===== src/rtl/elevator_ctrl.sv =====
// Elevator cabin controller: latches floor requests, schedules them with a
// SCAN policy, and sequences the engine and door from plant sensor feedback.
//
// state   | meaning
// --------+---------------------------------------------------------------
// S_CLOSE | door close command active, waiting for sensor_door == 10
// S_IDLE  | door closed, engine stopped, choosing the next request
// S_MOVE  | engine running in dir, tracking floor pulses
// S_OPEN  | door open command active, waiting for sensor_door == 01
// S_HOLD  | door fully open, dwelling DOOR_HOLD cycles
// S_FAULT | sticky fault, engine and door idle until reset
module elevator_ctrl #(
    parameter int  FLOORS       = 8,
    parameter int  DOOR_HOLD    = 10,
    parameter int  DOOR_TIMEOUT = 20,
    parameter int  MOVE_TIMEOUT = 50,
    localparam int FW           = (FLOORS > 1) ? $clog2(FLOORS) : 1
) (
    input  logic              clk,
    input  logic              reset,
    input  logic [FLOORS-1:0] buttons,
    input  logic              sensor_up,
    input  logic              sensor_down,
    input  logic [1:0]        sensor_door,
    output logic [1:0]        engine,
    output logic [1:0]        door,
    output logic [FW-1:0]     floor,
    output logic [FLOORS-1:0] pending,
    output logic              fault
);

    localparam int T_MAX0 = (DOOR_TIMEOUT > MOVE_TIMEOUT) ? DOOR_TIMEOUT : MOVE_TIMEOUT;
    localparam int T_MAX  = (DOOR_HOLD > T_MAX0) ? DOOR_HOLD : T_MAX0;
    // Saturate one above the largest limit so "timer > limit" can still fire for it.
    localparam int TW = $clog2(T_MAX + 2);

    localparam logic [TW-1:0] T_SAT      = TW'(T_MAX + 1);
    localparam logic [TW-1:0] T_DOOR     = TW'(DOOR_TIMEOUT);
    localparam logic [TW-1:0] T_MOVE     = TW'(MOVE_TIMEOUT);
    localparam logic [TW-1:0] T_HOLD_END = TW'(DOOR_HOLD - 1);
    localparam logic [FW-1:0] TOP_FLOOR  = FW'(FLOORS - 1);

    localparam logic [1:0] ENG_STOP   = 2'b00;
    localparam logic [1:0] ENG_UP     = 2'b01;
    localparam logic [1:0] ENG_DOWN   = 2'b10;
    localparam logic [1:0] DOOR_IDLE  = 2'b00;
    localparam logic [1:0] DOOR_OPEN  = 2'b01;
    localparam logic [1:0] DOOR_CLOSE = 2'b10;
    localparam logic [1:0] SENS_OPEN  = 2'b01;
    localparam logic [1:0] SENS_SHUT  = 2'b10;

    typedef enum logic [2:0] {
        S_CLOSE,
        S_IDLE,
        S_MOVE,
        S_OPEN,
        S_HOLD,
        S_FAULT
    } state_t;

    state_t            state;
    state_t            state_nxt;
    logic              dir_up;
    logic              dir_up_nxt;
    logic [FW-1:0]     floor_nxt;
    logic [TW-1:0]     timer;
    logic              timer_clr;
    logic              step_taken;
    logic              hold_press;
    logic              req_here;
    logic              req_above;
    logic              req_below;
    logic [FLOORS-1:0] floor_oh;
    logic [FLOORS-1:0] btn_mask;
    logic [FLOORS-1:0] clr;

    // Summarise latched requests relative to the current floor.
    always_comb begin
        req_above = 1'b0;
        req_below = 1'b0;
        for (int i = 0; i < FLOORS; i++) begin
            if (i > int'(floor)) req_above = req_above | pending[i];
            if (i < int'(floor)) req_below = req_below | pending[i];
        end
        floor_oh = FLOORS'(1) << floor;
        req_here = |(pending & floor_oh);
    end

    // Pressing the current floor while the door is open extends the dwell.
    always_comb begin
        hold_press = (state == S_HOLD) && (|(buttons & floor_oh));
    end

    // Next-state, direction and floor tracking.
    always_comb begin
        state_nxt  = state;
        dir_up_nxt = dir_up;
        floor_nxt  = floor;
        step_taken = 1'b0;
        case (state)
            S_CLOSE: begin
                if (sensor_door == SENS_SHUT) state_nxt = S_IDLE;
                else if (timer > T_DOOR)      state_nxt = S_FAULT;
            end
            S_IDLE: begin
                if (req_here) begin
                    state_nxt = S_OPEN;
                end else if (dir_up ? req_above : req_below) begin
                    state_nxt = S_MOVE;
                end else if (dir_up ? req_below : req_above) begin
                    dir_up_nxt = ~dir_up;
                    state_nxt  = S_MOVE;
                end
            end
            S_MOVE: begin
                if (sensor_up) begin
                    if (!dir_up || floor == TOP_FLOOR) begin
                        state_nxt = S_FAULT;
                    end else begin
                        floor_nxt  = floor + FW'(1);
                        step_taken = 1'b1;
                    end
                end else if (sensor_down) begin
                    if (dir_up || floor == '0) begin
                        state_nxt = S_FAULT;
                    end else begin
                        floor_nxt  = floor - FW'(1);
                        step_taken = 1'b1;
                    end
                end else if (timer > T_MOVE) begin
                    state_nxt = S_FAULT;
                end
                if (step_taken && pending[floor_nxt]) state_nxt = S_OPEN;
            end
            S_OPEN: begin
                if (sensor_door == SENS_OPEN) state_nxt = S_HOLD;
                else if (timer > T_DOOR)      state_nxt = S_FAULT;
            end
            S_HOLD: begin
                if (timer >= T_HOLD_END && !hold_press) state_nxt = S_CLOSE;
            end
            S_FAULT: begin
                state_nxt = S_FAULT;
            end
            default: begin
                state_nxt = S_FAULT;
            end
        endcase
        // Both floor sensors at once means the plant is inconsistent.
        if (sensor_up && sensor_down && state != S_FAULT) begin
            state_nxt  = S_FAULT;
            dir_up_nxt = dir_up;
            floor_nxt  = floor;
            step_taken = 1'b0;
        end
    end

    // Request masking on the open floor and clearing on door-open entry.
    always_comb begin
        btn_mask = (state == S_OPEN || state == S_HOLD) ? floor_oh : '0;
        clr      = (state_nxt == S_OPEN && state != S_OPEN) ? (FLOORS'(1) << floor_nxt) : '0;
        timer_clr = (state_nxt != state) || step_taken || hold_press;
    end

    // State, direction and floor registers.
    always_ff @(posedge clk or negedge reset) begin
        if (!reset) begin
            state  <= S_CLOSE;
            dir_up <= 1'b1;
            floor  <= '0;
        end else begin
            state  <= state_nxt;
            dir_up <= dir_up_nxt;
            floor  <= floor_nxt;
        end
    end

    // Shared saturating timer, restarted on every state change or floor pulse.
    always_ff @(posedge clk or negedge reset) begin
        if (!reset) begin
            timer <= '0;
        end else if (timer_clr) begin
            timer <= '0;
        end else if (timer != T_SAT) begin
            timer <= timer + TW'(1);
        end
    end

    // Request latch keeps accumulating in every state, including fault.
    always_ff @(posedge clk or negedge reset) begin
        if (!reset) begin
            pending <= '0;
        end else begin
            pending <= (pending | (buttons & ~btn_mask)) & ~clr;
        end
    end

    // Registered plant commands decoded from the upcoming state.
    always_ff @(posedge clk or negedge reset) begin
        if (!reset) begin
            engine <= ENG_STOP;
            door   <= DOOR_IDLE;
            fault  <= 1'b0;
        end else begin
            engine <= (state_nxt == S_MOVE) ? (dir_up_nxt ? ENG_UP : ENG_DOWN) : ENG_STOP;
            case (state_nxt)
                S_OPEN:  door <= DOOR_OPEN;
                S_CLOSE: door <= DOOR_CLOSE;
                default: door <= DOOR_IDLE;
            endcase
            fault  <= (state_nxt == S_FAULT);
        end
    end

endmodule


===== config.mk =====
export PLATFORM = asap7
export DESIGN_NAME = elevator_ctrl
export DESIGN_NICKNAME = d
export VERILOG_FILES = /design/src/rtl/elevator_ctrl.sv
export SDC_FILE = /design/constraint.sdc
export NUM_CORES = 1
export LEC_CHECK = 0
export BUFFER_PORTS_ARGS = -buffer_cell BUFx3_ASAP7_75t_R
export CORE_AREA = 1 1 10.4 8.3
export CORNER = TC
export CTS_BUF_LIST = BUFx8_ASAP7_75t_R
export CTS_CLUSTER_SIZE = 12
export DETAILED_ROUTE_END_ITERATION = 8
export DIE_AREA = 0 0 11.4 9.3
export MAX_ROUTING_LAYER = M5
export PLACE_DENSITY = 0.83
export SETUP_SLACK_MARGIN = 50.0
export SLEW_MARGIN = 10
export SYNTH_ARGS = -nofsm -noshare
export SYNTH_HDL_FRONTEND = slang
export SYNTH_SLANG_ARGS = --single-unit

===== constraint.sdc =====
# times in ps, capacitances in fF
create_clock -name clk -period 350 [get_ports clk]
set_clock_uncertainty 5 [all_clocks]
set_input_delay 70 -clock clk [delete_from_list [all_inputs] [get_ports clk]]
set_output_delay 70 -clock clk [all_outputs]
set_load 0.5 [all_outputs]

# --- After elaboration in Yosys (flattened, before gate mapping) ---
# Cells that the tools add are included.
totals:
  register_bits: 26
  input_bits: 14
  out_inout_bits: 16
  word_cells: 143
op_classes:
  add_sub_neg: 3
  n_lt_le_gt_ge: 18
  n_eq_ne: 14
  n_shift: 2
  muxes: 59
  bitwise: 20
  reduce_logical: 19
ops:
  columns: ["operator", "n"]
  rows:
  - ["$mux W3", 21]
  - ["$and A8 B8 Y8", 4]
  - ["$mux W1", 29]
  - ["$mux W8", 2]
  - ["$not A8 Y8", 2]
  - ["$reduce_or A8 Y1", 2]
  - ["$shl A1 B3 Y8 const A", 2]
  - ["$pmux W3 S5", 1]
  - ["$eq A3 B2 Y1 const B", 4]
  - ["$gt A3 B3 Y1 const A", 4]
  - ["$mux W6", 2]
  - ["$or A1 B1 Y1", 12]
  - ["$eq A3 B3 Y1 const B", 3]
  - ["$logic_not A3 Y1", 3]
  - ["$lt A3 B3 Y1 const A", 3]
  - ["$or A8 B8 Y8", 1]
  - ["$add A6 B1 Y6 const B", 1]
  - ["$ge A6 B4 Y1 const B", 1]
  - ["$gt A2 B3 Y1 const A", 2]
  - ["$gt A6 B5 Y1 const B", 1]
  - ["$gt A6 B6 Y1 const B", 1]
  - ["$logic_and A1 B1 Y1", 6]
  - ["$lt A1 B3 Y1 const A", 2]
  - ["$lt A2 B3 Y1 const A", 2]
  - ["other kinds (18)", 24]

# --- Depth between registers and ports, before layout ---
logic_depth:
  depth_word: 25
  ltp_mapped: 11
  ltp_nobuf: 9

# --- Least setup slack after synthesis ---
# No wires, ideal clock.
synth_path:
  kind: "reg-to-reg"
  startpoint: "register floor[0]"
  endpoint: "register timer[0]"
  setup_ps: 8.4
  arrival_ps: 358.4
  required_ps: 336.6
  setup_slack_ps: -21.8
  stages_incl_launch_ff: 10
  path_buffers: 1
  period_less_slack_ps: 371.8
  cell_sequence: "DFFASRHQNx1 > BUFx6f > AND3x1 > OR3x1 > OA211x2 > AO222x2 > AOI221x1 > XNOR2x2 > OA211x2 > OA21x2"
synth_via:
  elab_chain_cells: 24
  word_cells_on_any_way: 87
  cone_classes: "add/sub: 2; order compare: 14; eq/ne: 2; shift: 1; mux: 42; bitwise: 14; reduce/logical: 12"
synth_rtl:
  columns: ["item", "line", "source"]
  rows:
  - ["start: declaration", "27", "output logic [FW-1:0] floor,"]
  - ["start signal: assignment", "174", "floor <= floor_nxt;"]
  - ["$gt A1 B3 Y1 or $lt A1 B3 Y1 (tied branches)", "82, 83", null]
  - ["$mux W1, on equally long branches", "82, 83", null]
  - ["$or A1 B1 Y1, on equally long branches", "82, 83", null]
  - ["$mux W1, on equally long branches", "82, 83", null]
  - ["$or A1 B1 Y1, on equally long branches", "82, 83", null]
  - ["$mux W1, on equally long branches", "82, 83", null]
  - ["$or A1 B1 Y1, on equally long branches", "82, 83", null]
  - ["$mux W1, on equally long branches", "82, 83", null]
  - ["[... 8 more ...]", null, null]
  - ["$mux W3", "108", "end else if (dir_up ? req_above : req_below) begin"]
  - ["$mux W3", "106", "if (req_here) begin"]
  - ["$pmux W3 S5", "100", "case (state)"]
  - ["$mux W3", "150", "if (sensor_up && sensor_down && state != S_FAULT) begin"]
  - ["$ne A3 B3 Y1", "162", "timer_clr = (state_nxt != state) || step_taken || hold_press;"]
  - ["$logic_or A1 B1 Y1", "162", null]
  - ["$logic_or A1 B1 Y1 (*)", "162", null]
  - ["$mux W6 or $reduce_bool A2 Y1 (tied branches)", null, null]
  - ["end signal: assignment", "185", "timer <= timer + TW'(1);"]
  - ["end: declaration", "66", "logic [TW-1:0] timer;"]
# Every way passes the cells marked *; elsewhere a longest branch is shown, timed or not. The select of a mux whose other input is x is not followed.
# A chain may end at the register's enable or synchronous reset.

# --- Worst setup path in the final report ---
layout_path:
  startpoint: "register floor[1]"
  endpoint: "register timer[5]"
# The elaborated chain is that of the path after synthesis.

==> results.toml <==
[layout]
design.final.nets = 419
final_layout_size_suffix_gt1_share_pct = 48.3
stdcell_area_um2 = 46.9
area_growth_pct = 34.1
utilization_pct = 71.5
diodes = 0

[synthesis]
synth_flop_type = "DFFASRHQNx1_ASAP7_75t_R"
syn_area_um2 = 35.0
synth-async-reset-ratio_pct = 100
post_synth_num_cell_types = 41
seq_area_frac_synth_pct = 28.2
ys_seq_elements = 26
synth_warnings = 1
postSynthAreaPerCell_um2 = 0.124
netlist_instances = 283

[power]
total_switching_power_uw = 299
power_density_nw_per_um2 = 15200
power.ir.vdd_worst_uv = 4800
total_power_uw = 712
share_comb_of_total_power_pct = 73.1
clock_power_share_pct = 9.3
total_internal_power_uw = 414
cellLeakagePower_nw = 46.2
sequentialPowerShare_pct = 17.6
p_sw_share_pct = 41.9

[die]
die_height_um = 9.30
initial_utilization_pct = 53.3
die_area_um2 = 106
num_io_pins = 30
placeableCoreArea_um2 = 65.6
placementRows = 26
die_w_um = 11.4

[place]
dp.final_hpwl_um = 668
place.port_buffers = 29
placedInstanceArea_um2 = 44.4
gpl.final_weighted_congestion = 0.719
dp_slack_ps = -32.2

[timing]
achievable-frequency_ghz = 2.65
period_utilization_pct = 108
period_minus_slack_ps = 377
final-max-slew-violation-count = 0
number_of_setup_violations_in_the_final_report = 20
hold_violations = 0
worst_slew_margin_rel_pct = 75.2
grt_setup_unrepaired = "yes"
timing.final.ws_setup_ps = -26.8
worst_max_slew_pin_slew_ps = 79.4

[setup_path]
cp_cell_sequence = "BUFx6f > NAND2x2 > OR4x1 > OA211x2 > OA211x2 > OR4x1 > OA211x2 > BUFx6f > OA21x2"
crit_top_cell = "OA211x2_ASAP7_75t_R"
cp_data_arrival_time_ps = 414
critPathMaxFanout = 11
setup.worst_path.start_class = "register"
crit_type = "register to register"
worst_ep_required_time_ps = 388
critPathSlowestCell = "DFFASRHQNx1_ASAP7_75t_R"
cp-end-kind = "register"
r2r_setup_slk_ps = -27
critPathMaxStageDelay_ps = 68

[clocking]
worstSkewPairLatency_ps = 47
cts_buffers = 3
htree_num_levels = 1
holdBufCountCts = 0
clockRootBuffer = "BUFx8_ASAP7_75t_R"
cts-root-to-sink-buffers = 2
tritoncts_clock_tree = "done"
clock_sink_count = 26
cts.reportedPaths.clkPinSlew_ps = 18

[hold_path]
hp-class = "primary input to asynchronous set/reset pin"

[drt]
drtPass1Iterations = 4
drtIter0Drc = 107
detail-route-antenna-nets = 0
via_count = 3232
vias_per_cell = 7.09
detailed_route_drc_error_count = 0
drt-wirelength-per-cell_um = 1.96
routed_wirelength_um = 895

[global_route]
globalRouteOverflowTotal = 0
grt_first_pass_wirelength_um = 1430
grt_max_degree = 27
grt_pass1_vias = 3012
all_layer_global_routing_usage_pct = 13.3

[run_status]
violations = "setup timing"
run_status = "finished, violations left"

[run]
maxCapViolations = 0
[logic make-up after synthesis]
| kind of cell | synth area share (%) |
|---|---|
| AO/OA/AOI/OAI | 32.4 |
| XOR/XNOR | 1.83 |
| buffers and inverters | 11.0 |
| flip-flops | 28.2 |
| other | 0.125 |
| AND/OR/NAND/NOR | 26.5 |
[sequential cells by signal, summed over array words and instances, names as in the netlist]
register,cells
dir_up,1
floor,3
pending,8
engine,2
state,3
door,2
fault,1
timer,6
[power groups by stage]
stage	clock network [mW]	logic, mW	registers (mW)
5_1_grt	0.0697	0.536	0.126
6_report	0.0663	0.520	0.126
2_1_floorplan	0	0.344	0.123
3_3_place_gp	0	0.467	0.125
3_5_place_dp	0	0.471	0.125
4_1_cts	0.0664	0.504	0.125
[area by class of cell]
| cell class | instances | area, um2 |
|---|---|---|
| inverter | 34 | 1.63 |
| tie | 26 | 1.14 |
| tap | 52 | 1.52 |
| fill | 338 | 18.7 |
| clock buffer | 4 | 0.700 |
| multi-input combinational | 203 | 21.4 |
| sequential | 26 | 9.86 |
| timing repair buffer | 111 | 10.6 |
[worst paths after layout]
kind | from | endpoint | depth (start not counted)
max | floor[1]$_DFF_PN0_ | timer[5]$_DFFE_PN0P_ | 9
min | reset | timer[5]$_DFFE_PN0P_ | 1
max reg2reg | floor[1]$_DFF_PN0_ | timer[5]$_DFFE_PN0P_ | 9
min reg2reg | state[0]$_DFF_PN0_ | timer[1]$_DFFE_PN0P_ | 2
max in group asynchronous | reset | dir_up$_DFF_PN1_ | 1
min in group clk | buttons[2] | pending[2]$_DFF_PN0_ | 3
[through the flow]
step,instances,hold WS (ps),setup TNS [ps]
final,456,23.3,-483
after global routing,456,24.7,-555
after CTS,453,24.7,-367
after detailed placement,440,77.4,-419
after global placement,440,76.9,-395
after floorplan,308,38.3,-222
[what timing repair did]
item / in CTS / in global routing
setup buffers: 8 / 3
endpoints found under the setup margin: 24 / 25
cloned: 1 / 0
pin swaps: 6 / 9
gates resized for setup: 15 / 3
[critical path: cells and delay by family, from the launching register on]
family / cells / cell delay, ps
AOI/OAI and AO/OA: 4 / 151
DFF: 1 / 68
and+or+nand+nor: 3 / 92
buffers and inverters: 2 / 52
[cell usage after synthesis (3+ instances only)]
library cell              n  share of area [%]
NOR2x1_ASAP7_75t_R       13                3.3
AOI221x1_ASAP7_75t_R      3                1.8
INVx2_ASAP7_75t_R         3               0.50
OR4x1_ASAP7_75t_R        14                4.1
NAND2x1_ASAP7_75t_R      15                3.8
OA22x2_ASAP7_75t_R        6                2.5
OA21x2_ASAP7_75t_R       27                7.9
OR3x1_ASAP7_75t_R        17                4.3
AO21x1_ASAP7_75t_R       25                6.3
OAI21x1_ASAP7_75t_R       8                2.7
BUFx2_ASAP7_75t_R         5                1.0
AOI21x1_ASAP7_75t_R       8                2.7
BUFx6f_ASAP7_75t_R       11                4.6
AND4x1_ASAP7_75t_R        3               0.88
INVx1_ASAP7_75t_R        30                3.8
OA211x2_ASAP7_75t_R      12                4.0
AND3x1_ASAP7_75t_R       19                4.8
OR2x2_ASAP7_75t_R         3               0.75
DFFASRHQNx1_ASAP7_75t_R  26                 28
AND2x2_ASAP7_75t_R        8                2.0
[per-layer routing]
layer / up-vias / wire length [um] / share of wire [%] / GRT usage (%)
M5: 0 / 22 / 2.5 / 2.32
M1: 1231 / - / - / -
M2: 1675 / 323 / 36 / 24.5
M6: 0 / 0 / 0 / -
M3: 289 / 425 / 47 / 20.2
M4: 37 / 123 / 14 / 2.62
M7: - / 0 / 0 / -
[placed cells by master (no fill, tap or decap), types with 12 or more instances in the layout]
| master | instances |
|---|---|
| NOR2x1_ASAP7_75t_R | 13 |
| OR4x1_ASAP7_75t_R | 14 |
| DFFASRHQNx1_ASAP7_75t_R | 26 |
| TIEHIx1_ASAP7_75t_R | 26 |
| OA21x2_ASAP7_75t_R | 27 |
| AND3x1_ASAP7_75t_R | 19 |
| INVx1_ASAP7_75t_R | 26 |
| BUFx6f_ASAP7_75t_R | 16 |
| OA211x2_ASAP7_75t_R | 12 |
| OR3x1_ASAP7_75t_R | 17 |
| BUFx3_ASAP7_75t_R | 94 |
| AO21x1_ASAP7_75t_R | 24 |
| NAND2x1_ASAP7_75t_R | 13 |
No activity file was read; power rests on OpenSTA's default activity.
